===== config.mk =====
export PLATFORM = asap7
export DESIGN_NAME = kernel_convolve
export DESIGN_NICKNAME = d
export VERILOG_FILES = /design/src/rtl/conv_pkg.sv /design/src/rtl/conv_channel_mac.sv /design/src/rtl/kernel_convolve.sv
export SDC_FILE = /design/constraint.sdc
export NUM_CORES = 2
export LEC_CHECK = 0
export BUFFER_PORTS_ARGS = -buffer_cell BUFx2_ASAP7_75t_R
export CELL_PAD_IN_SITES_DETAIL_PLACEMENT = 1
export CELL_PAD_IN_SITES_GLOBAL_PLACEMENT = 1
export CORE_MARGIN = 2.5
export CORE_UTILIZATION = 46
export CORNER = WC
export CTS_CLUSTER_SIZE = 28
export DETAILED_ROUTE_END_ITERATION = 16
export MAX_ROUTING_LAYER = M5
export PLACE_DENSITY_LB_ADDON = 0.1
export SKIP_LAST_GASP = 1
export SYNTH_ARGS = -nofsm -noshare
export SYNTH_HDL_FRONTEND = slang
export SYNTH_SLANG_ARGS = --single-unit

===== constraint.sdc =====
# times in ps, capacitances in fF
create_clock -name clk -period 1809 [get_ports clk]
set_input_delay 180.9 -clock clk [delete_from_list [all_inputs] [get_ports clk]]
set_output_delay 180.9 -clock clk [all_outputs]
set_load 2 [all_outputs]

===== src/rtl/conv_pkg.sv =====
// Shared types, kernel table and helpers for the 3x3 convolution stage.
// Optional clip flags are enabled with the KERNEL_CONVOLVE_CLIP_FLAG_EN macro.
package conv_pkg;

    localparam int PIPE_LATENCY = 4;
    localparam int PIX_W        = 6;
    localparam int COEF_W       = 8;
    localparam int PROD_W       = 15;   // 7-bit non-negative pixel x 8-bit signed coefficient

    typedef struct packed {
        logic [PIX_W-1:0] r;
        logic [PIX_W-1:0] g;
        logic [PIX_W-1:0] b;
    } rgb666_t;

    typedef logic signed [COEF_W-1:0] coef_t;

    // Coefficients are row-major, index 0 = top-left, index 8 = bottom-right.
    typedef struct packed {
        coef_t [0:8] coef;
        logic  [2:0] shift;
    } kernel_t;

    localparam kernel_t KERNELS [0:7] = '{
        '{coef: '{8'sd0, 8'sd0, 8'sd0, 8'sd0, 8'sd1, 8'sd0, 8'sd0, 8'sd0, 8'sd0}, shift: 3'd0},
        '{coef: '{8'sd1, 8'sd2, 8'sd1, 8'sd2, 8'sd4, 8'sd2, 8'sd1, 8'sd2, 8'sd1}, shift: 3'd4},
        '{coef: '{8'sd0, -8'sd1, 8'sd0, -8'sd1, 8'sd5, -8'sd1, 8'sd0, -8'sd1, 8'sd0}, shift: 3'd0},
        '{coef: '{-8'sd1, -8'sd1, -8'sd1, -8'sd1, 8'sd8, -8'sd1, -8'sd1, -8'sd1, -8'sd1}, shift: 3'd0},
        '{coef: '{-8'sd1, 8'sd0, 8'sd1, -8'sd2, 8'sd0, 8'sd2, -8'sd1, 8'sd0, 8'sd1}, shift: 3'd0},
        '{coef: '{8'sd0, 8'sd0, 8'sd0, 8'sd0, 8'sd1, 8'sd0, 8'sd0, 8'sd0, 8'sd0}, shift: 3'd0},
        '{coef: '{8'sd0, 8'sd0, 8'sd0, 8'sd0, 8'sd1, 8'sd0, 8'sd0, 8'sd0, 8'sd0}, shift: 3'd0},
        '{coef: '{8'sd0, 8'sd0, 8'sd0, 8'sd0, 8'sd1, 8'sd0, 8'sd0, 8'sd0, 8'sd0}, shift: 3'd0}
    };

    // Zero-extended pixel times sign-extended coefficient, at full product width.
    function automatic logic signed [PROD_W-1:0] pix_mul(input logic [PIX_W-1:0] p,
                                                         input logic [COEF_W-1:0] c);
        logic signed [PROD_W-1:0] p_ext;
        logic signed [PROD_W-1:0] c_ext;
        p_ext   = $signed({{(PROD_W-PIX_W){1'b0}}, p});
        c_ext   = $signed({{(PROD_W-COEF_W){c[COEF_W-1]}}, c});
        pix_mul = p_ext * c_ext;
    endfunction

endpackage


===== src/rtl/conv_channel_mac.sv =====
// One colour channel of the 3x3 filter: registered products, then
// sum / arithmetic shift / clamp registered onto the output.
// KERNEL_CONVOLVE_CLIP_FLAG_EN adds a per-channel clip flag.
module conv_channel_mac
    import conv_pkg::*;
#(
    parameter int ACC_W = 20
) (
    input  logic                  clk,
    input  logic                  rst,
    input  logic [0:8][PIX_W-1:0] pix_in,
    input  kernel_t               kern_in,
    input  logic                  valid_in,   // aligned with the product registers
    output logic [PIX_W-1:0]      pix_out
`ifdef KERNEL_CONVOLVE_CLIP_FLAG_EN
    ,
    output logic                  clip_out
`endif
);

    logic signed [PROD_W-1:0] prod_d [9];
    logic signed [PROD_W-1:0] prod_q [9];
    logic [2:0]               shift_d, shift_q;
    logic signed [ACC_W-1:0]  acc, acc_shr;
    logic                     neg, over;
    logic [PIX_W-1:0]         pix_d, pix_q;
    logic                     clip_d, clip_q;

    // Products of the window with the kernel, plus the shift that goes with them
    always_comb begin
        for (int i = 0; i < 9; i++) begin
            prod_d[i] = pix_mul(pix_in[i], kern_in.coef[i]);
        end
        shift_d = kern_in.shift;
    end

    // Sum, floor-shift and clamp to 0..63; invalid pixels are forced to zero
    always_comb begin
        acc = '0;
        for (int i = 0; i < 9; i++) begin
            acc = acc + {{(ACC_W-PROD_W){prod_q[i][PROD_W-1]}}, prod_q[i]};
        end
        acc_shr = acc >>> shift_q;
        neg     = acc_shr[ACC_W-1];
        over    = !neg && (acc_shr[ACC_W-2:PIX_W] != '0);
        if (!valid_in) begin
            pix_d = '0;
        end else if (neg) begin
            pix_d = '0;
        end else if (over) begin
            pix_d = '1;
        end else begin
            pix_d = acc_shr[PIX_W-1:0];
        end
        clip_d = valid_in && (neg || over);
    end

    // Pipeline registers for products and the final channel value
    always_ff @(posedge clk) begin
        if (rst) begin
            for (int i = 0; i < 9; i++) begin
                prod_q[i] <= '0;
            end
            shift_q <= '0;
            pix_q   <= '0;
            clip_q  <= 1'b0;
        end else begin
            for (int i = 0; i < 9; i++) begin
                prod_q[i] <= prod_d[i];
            end
            shift_q <= shift_d;
            pix_q   <= pix_d;
            clip_q  <= clip_d;
        end
    end

    assign pix_out = pix_q;

`ifdef KERNEL_CONVOLVE_CLIP_FLAG_EN
    assign clip_out = clip_q;
`else
    logic unused_clip;
    assign unused_clip = clip_q;
`endif

endmodule


===== src/rtl/kernel_convolve.sv =====
// 3x3 spatial convolution on RGB666 columns from the line buffer.
// Four register stages: column wait, window+kernel, products, sum/clamp.
// KERNEL_CONVOLVE_CLIP_FLAG_EN adds clip_out[2:0] = {R,G,B} clip flags.
module kernel_convolve
    import conv_pkg::*;
#(
    parameter int HRES  = 1280,
    parameter int VRES  = 720,
    parameter int ACC_W = 20
) (
    input  logic              clk,
    input  logic              rst,
    input  logic [2:0][17:0]  rows_in,
    input  logic [10:0]       h_count_in,
    input  logic [9:0]        v_count_in,
    input  logic [2:0]        kernel_sel,
    output logic [17:0]       pixel_out,
    output logic [10:0]       h_count_out,
    output logic [9:0]        v_count_out,
    output logic              valid_out
`ifdef KERNEL_CONVOLVE_CLIP_FLAG_EN
    ,
    output logic [2:0]        clip_out
`endif
);

    localparam logic [10:0] HRES_C = 11'(HRES);
    localparam logic [9:0]  VRES_C = 10'(VRES);

    logic [2:0][17:0] col_in;
    logic [2:0][17:0] col_d [2];        // [0] = older column, [1] = newer column
    logic [2:0][17:0] col_q [2];
    logic [0:8][17:0] win_d, win_q;     // row-major, left column first
    logic [2:0]       kern_act_d, kern_act_q;
    logic [2:0]       kern_b_d, kern_b_q;
    logic [10:0]      h_d [PIPE_LATENCY];
    logic [10:0]      h_q [PIPE_LATENCY];
    logic [9:0]       v_d [PIPE_LATENCY];
    logic [9:0]       v_q [PIPE_LATENCY];
    logic             valid_d [PIPE_LATENCY];
    logic             valid_q [PIPE_LATENCY];
    kernel_t          kern_b;
    rgb666_t          pix_rgb;
    logic [2:0]       clip_all;

    // Blanking columns enter the window as zeros; the window is assembled from
    // the two held columns plus the incoming one, centred on the previous column
    always_comb begin
        col_in = (h_count_in < HRES_C) ? rows_in : '0;
        col_d[0] = col_q[1];
        col_d[1] = col_in;
        for (int r = 0; r < 3; r++) begin
            win_d[r*3+0] = col_q[0][r];
            win_d[r*3+1] = col_q[1][r];
            win_d[r*3+2] = col_in[r];
        end
        kern_act_d = (h_count_in == '0 && v_count_in == '0) ? kernel_sel : kern_act_q;
        kern_b_d   = kern_act_q;
    end

    // Centre-pixel coordinates and active flag follow the data through every stage
    always_comb begin
        h_d[0]     = h_count_in;
        v_d[0]     = v_count_in;
        valid_d[0] = (h_count_in < HRES_C) && (v_count_in < VRES_C);
        for (int s = 1; s < PIPE_LATENCY; s++) begin
            h_d[s]     = h_q[s-1];
            v_d[s]     = v_q[s-1];
            valid_d[s] = valid_q[s-1];
        end
    end

    // Window, kernel latch and coordinate pipeline registers
    always_ff @(posedge clk) begin
        if (rst) begin
            col_q[0]   <= '0;
            col_q[1]   <= '0;
            win_q      <= '0;
            kern_act_q <= '0;
            kern_b_q   <= '0;
            for (int s = 0; s < PIPE_LATENCY; s++) begin
                h_q[s]     <= '0;
                v_q[s]     <= '0;
                valid_q[s] <= 1'b0;
            end
        end else begin
            col_q[0]   <= col_d[0];
            col_q[1]   <= col_d[1];
            win_q      <= win_d;
            kern_act_q <= kern_act_d;
            kern_b_q   <= kern_b_d;
            for (int s = 0; s < PIPE_LATENCY; s++) begin
                h_q[s]     <= h_d[s];
                v_q[s]     <= v_d[s];
                valid_q[s] <= valid_d[s];
            end
        end
    end

    assign kern_b = KERNELS[kern_b_q];

    // One MAC per colour channel: gi=0 red, gi=1 green, gi=2 blue
    for (genvar gi = 0; gi < 3; gi++) begin : gen_ch
        logic [0:8][PIX_W-1:0] ch_win;
        logic                  ch_clip;

        // Pick this channel's 6-bit field out of every window pixel
        always_comb begin
            for (int i = 0; i < 9; i++) begin
                ch_win[i] = win_q[i][17-6*gi -: 6];
            end
        end

        conv_channel_mac #(
            .ACC_W (ACC_W)
        ) u_mac (
            .clk      (clk),
            .rst      (rst),
            .pix_in   (ch_win),
            .kern_in  (kern_b),
            .valid_in (valid_q[2]),
            .pix_out  (pix_rgb[17-6*gi -: 6])
`ifdef KERNEL_CONVOLVE_CLIP_FLAG_EN
            ,
            .clip_out (ch_clip)
`endif
        );

`ifndef KERNEL_CONVOLVE_CLIP_FLAG_EN
        assign ch_clip = 1'b0;
`endif
        assign clip_all[2-gi] = ch_clip;
    end

    assign pixel_out   = pix_rgb;
    assign h_count_out = h_q[PIPE_LATENCY-1];
    assign v_count_out = v_q[PIPE_LATENCY-1];
    assign valid_out   = valid_q[PIPE_LATENCY-1];

`ifdef KERNEL_CONVOLVE_CLIP_FLAG_EN
    assign clip_out = clip_all;
`else
    logic unused_clip_all;
    assign unused_clip_all = ^clip_all;
`endif

endmodule


Yosys cells after proc, flatten, opt, wreduce, memory -nomap -nowiden
Memory sizes are Yosys's and may differ from the RTL's. A register that Yosys moved wholly into a read port is not among the register bits.
Cells that the tools add are included.

storage, ports and cells
  bits in registers = 135
  RAM bits = 601
  ROM bits = 600
  input port bits = 80
  output and inout port bits = 40
  logic and storage cells = 186
  memories kept = 8

memories
  name                    depth  bits a word  rd ports  clocked after memory_dff  wr ports  RTL line                source
  (no name shown)         8      75           1         0                         0         kernel_convolve.sv:100  assign kern_b = KERNELS[kern_b_q];
  gen_ch[0].u_mac.prod_q  9      15           9         0                         9         conv_channel_mac.sv:22  logic signed [PROD_W-1:0] prod_q [9];
  gen_ch[1].u_mac.prod_q  9      15           9         0                         9         conv_channel_mac.sv:22
  gen_ch[2].u_mac.prod_q  9      15           9         0                         9         conv_channel_mac.sv:22
  col_q                   2      54           2         1                         2         kernel_convolve.sv:32   logic [2:0][17:0] col_q [2];
  h_q                     4      11           4         0                         4         kernel_convolve.sv:37   logic [10:0] h_q [PIPE_LATENCY];
  2 more memories         --     --           --        --                        --        --

operators by class
  $add $sub $neg = 24
  multiply operators = 27
  order comparisons = 3
  shift operators = 3
  mux-type cells = 50
  bitwise gates (word level) = 43
  reduce and logical (&&, ||, !) cells = 16

operator list
  operator                                                   number
  20-bit adder                                               21
  7-bit by 8-bit multiplier with 15-bit output               27
  15-bit two-way mux                                         27
  54-bit two-way mux                                         3
  75-bit two-way mux                                         2
  20-bit by 3-bit >>> shifter with 20-bit output             3
  15-bit by 15-bit adder with 16-bit output                  3
  11-bit two-way mux                                         4
  1-bit OR                                                   41
  10-bit two-way mux                                         4
  13-bit nonzero test                                        3
  6-bit two-way mux                                          3
  11-bit logical NOT                                         1
  11-bit < comparator (second input constant)                1
  10-bit logical NOT                                         1
  10-bit < comparator (second input constant)                1
  3-bit OR reduction                                         3
  1-bit two-way mux                                          7
  1-bit logical AND                                          5
  4-bit greater-or-equal comparator (second input constant)  1
  3-bit inverter with 4-bit output                           1
  1-bit logical NOT                                          3
  1-bit inverter                                             1

Depth between registers and ports, before layout
An unclocked memory read counts as a cell.

  depth after elaboration = 13
  depth in mapped cells = 32
  mapped depth without buffers = 32

Cells and area by module
From an unflattened synthesis, not the netlist that was laid out.

second synthesis, totals
  cell total of the unflattened synthesis = 8,757
  area total of the unflattened synthesis = 1,051.772 sq um

by module, submodules not included
  module                              instances  cells each  area each (sq um)  seq. area each (sq um)
  conv_channel_mac (gen_ch[2].u_mac)  1          2,671       313.266            39.366
  conv_channel_mac (gen_ch[1].u_mac)  1          2,663       313.091            39.366
  conv_channel_mac (gen_ch[0].u_mac)  1          2,664       311.720            39.366
  kernel_convolve                     1          759         113.695            74.650

Least setup slack after synthesis
No wires, ideal clock.

  path type = flip-flop to flip-flop
  start = mem gen_ch[2].u_mac.prod_q[0][0]
  end = reg gen_ch[2].u_mac.pix_q[4]
  setup time = 9.4 ps
  data arrival time = 1,618.2 ps
  required time = 1,799.6 ps
  slack = 181.4 ps
  cell stages (with the launch flop) = 32
  buffers on the path = 0
  period minus slack after synthesis = 1,627.6 ps
  cells stage by stage = DFFHQNx1 > NOR2x1 > FAx1 > INVx1 > FAx1 > INVx1 > FAx1 > MAJx2 > MAJx2 > OA21x2 > OA21x2 > FAx1 > INVx1 > FAx1 > INVx1 > FAx1 > FAx1 > INVx1 > AO22x2 > AOI221x1 > OR5x1 > AO32x1 > OA211x2 > OA21x2 > OA21x2 > MAJx2 > FAx1 > OR2x2 > AO21x1 > OR3x1 > OR5x1 > OA21x2

RTL lines
  item                    RTL line                source
  start: declaration      conv_channel_mac.sv:22
  end signal: assignment  conv_channel_mac.sv:72  pix_q <= pix_d;
  end: declaration        conv_channel_mac.sv:26  logic [PIX_W-1:0] pix_d, pix_q;

==> metrics.yaml <==
worst_setup_path:
  slowest_stage: "FAx1"
  reg2regPathDepth: 31
  critPathArrivalTime_ps: 1859
  crit_fanout: 6
  cp-endpoint: "gen_ch[2].u_mac.pix_out[4]"
  crit_top_cell: "FAx1"
  rr_startpoint: "gen_ch[2].u_mac.prod_q[0][0]"
  crit_path_max_incr_delay_ps: 138
  required_ps: 1949
  start_kind: "flop"
  critical_path_class: "reg -> reg"
  crit_path_end_kind: "flop"
  crit_start: "gen_ch[2].u_mac.prod_q[0][0]"
  reg2reg_slack_ps: 90
  r2r-end: "gen_ch[2].u_mac.pix_out[4]"
clock_network:
  cts_hold_buf: 0
  htree_levels: 1
  cts_root_buf: "BUFx8"
  cts_tree: "built"
  clk_pin_slew_ps: 26
  cts_made_buffers: 29
  clock_latency_ps: 151
  cts_sinks: 482
  clockBufferDepth: 3
timing:
  setup_tns_ps: 0
  fin_crit_sh_pct: 95.0
  drv_slew: 0
  period_minus_slack_ps: 1719
  setup_viol_count_final: 0
  fmax_mhz: 582
  hold_viol_final: 0
  rsz0062_at_grt: "false"
  fin_worst_hold_slack_ps: 56.5
  max_slew.worst_pin.slew_ps: 279
  fin_skew_ps: 17.7
  slew_headroom_pct: 12.7
grt:
  grt_max_degree: 97
  grtUsageTotal_pct: 11.6
  overflow: 0
  grt_pass1_vias: 29081
  grt_pass1_wl_um: 16500
finish:
  syn2layout_area_growth_pct: 3.29
  fillCellCount: 6917
  insertedDiodeCount: 0
  design_area_um2: 511
  final_util_pct: 48.2
  final_nets: 4205
  final_common_cell: "INVx1"
  layout_common_cells: "INVx1 (524), DFFHQNx1 (480), NOR2x1 (333)"
  drive_above_1_share_pct: 33.3
yosys:
  syn-instance-count: 3875
  syn_area_um2: 495
  synth_top_cell_by_area: "DFFHQNx1"
  ys_top_cells_by_area: "DFFHQNx1 (28%), FAx1 (12%), XNOR2x2 (8.8%)"
  synth-main-ff-cell: "DFFHQNx1"
  syn_nets: 4249
  yosysSeqAreaShare_pct: 28.4
  ys_warn_count: 4
  ys_ff_latch: 482
  netlist.area_leader.share_pct: 28.4
  synth_cell_types: 46
  synth.avg_cell_area_um2: 0.128
  async_flop_share_pct: 0
floorplanning:
  ios: 120
  rows: 120
  initial_core_util_pct: 46.7
  die_w_um: 37.8
  die_area_um2: 1430
  core_um2: 1060
  die_h_um: 37.8
pwr:
  power_density_nw_per_um2: 960
  p_leak_nw: 7240
  irDropWorstVdd_mv: 0.786
hold_path:
  hp-class: "in -> reg"
outcome:
  status: "finished clean"
drt:
  wl_per_cell_um: 2.62
  vias: 31012
  firstDrtPassIters: 4
  drt-initial-drc-count: 785
  drc: 0
  viasPerCell: 7.47
  totalWireLength_um: 10900
  drtAntennaViolNets: 0
placed_design:
  gp_congestion: 0.617
  placed_area_um2: 499
  place_hpwl_um: 8470
  io_buffers: 119
run:
  cap_violations: 0
-- state kept, by name (all words and copies together) (netlist names) --
| register | flops |
|---|---|
| gen_ch.ch_win | 156 |
| h_q | 44 |
| kern_act_q | 3 |
| col_q | 6 |
| kern_b_q | 3 |
| gen_ch.u_mac.shift_q | 1 |
| gen_ch.u_mac.pix_out | 18 |
| gen_ch.u_mac.prod_q | 207 |
| valid_q | 4 |
| v_q | 40 |
-- cell usage after synthesis, types with 77 or more instances --
| cell | number |
|---|---|
| AOI21x1 | 77 |
| NAND2x1 | 126 |
| INVx1 | 526 |
| NOR2x1 | 333 |
| AND2x2 | 241 |
| BUFx2 | 236 |
| AND3x1 | 129 |
| AO21x1 | 245 |
| XNOR2x2 | 270 |
| MAJx2 | 81 |
| OA21x2 | 158 |
| XOR2x2 | 112 |
| DFFHQNx1 | 482 |
| FAx1 | 294 |
| OR3x1 | 162 |
-- through the flow --
stage / setup WS, ps / cells / power (W)
after floorplan: 181 / 3875 / 0.000299
after global placement: 94.0 / 4099 / 0.000304
after detailed placement: 62.6 / 4099 / 0.000305
after CTS: 54.3 / 4152 / 0.000493
after global routing: 2.36 / 4154 / 0.000503
final: 90.1 / 4154 / 0.000491
-- critical path, delay by kind of cell, from the launching register on --
kind / cells / cell delay (ps)
compound gates: 10 / 433
fa+ha+maj: 11 / 732
flops: 1 / 88
simple gates: 5 / 286
buf+inv: 5 / 167
-- area by class of cell --
type	count	area [um2]	share of cell area, %
multi-input combinational	2622	313	61.3
clock inverter	10	1.17	0.228
sequential	482	141	27.5
clock buffer	43	11.1	2.17
tap	301	8.78	1.72
timing repair buffer	165	12.7	2.49
inverter	531	23.4	4.57
-- what timing repair did --
item                       4_1_cts  5_1_grt
setup endpoints to repair        0        6
gates resized for setup          0        0
setup buffers                    0        2
-- worst min path at each step --
stage                  start                    to  slack, ps  cells past startpoint
6_report       h_count_in[6]             h_q[0][6]         56                      2
5_1_grt          rows_in[30]  gen_ch[0].ch_win[18]         46                      2
4_1_cts        v_count_in[3]             v_q[0][3]         45                      2
3_5_place_dp       v_q[0][5]             v_q[1][5]         72                      1
3_3_place_gp       v_q[1][1]             v_q[2][1]         72                      1
2_1_floorplan      h_q[0][0]             h_q[1][0]         72                      1
-- metal layers --
metal	vias to the layer above	track usage (%)	routed length (um)
M4	119	1.77	767
M5	0	1.02	166
M2	18014	23.4	4920
M3	1127	17.3	5030
M6	0	-	0
M7	-	-	0
M1	11752	-	-
-- power breakdown --
group / internal [W] / switching (W)
logic: 0.0000141 / 0.0000136
registers: 0.000254 / 0.00000802
clock network: 0.000104 / 0.0000903
total: 0.000371 / 0.000112
-- kinds of logic after synthesis --
| family | after synthesis | share of synthesized area, % |
|---|---|---|
| flip-flops | 482 | 28.4 |
| adder cells (fa/ha/maj) | 375 | 14.3 |
| AO/OA/AOI/OAI | 716 | 15.9 |
| buffers and inverters | 771 | 8.27 |
| XOR/XNOR | 385 | 12.5 |
| AND/OR/NAND/NOR | 1146 | 20.7 |
(Power assumes the default switching activity.)
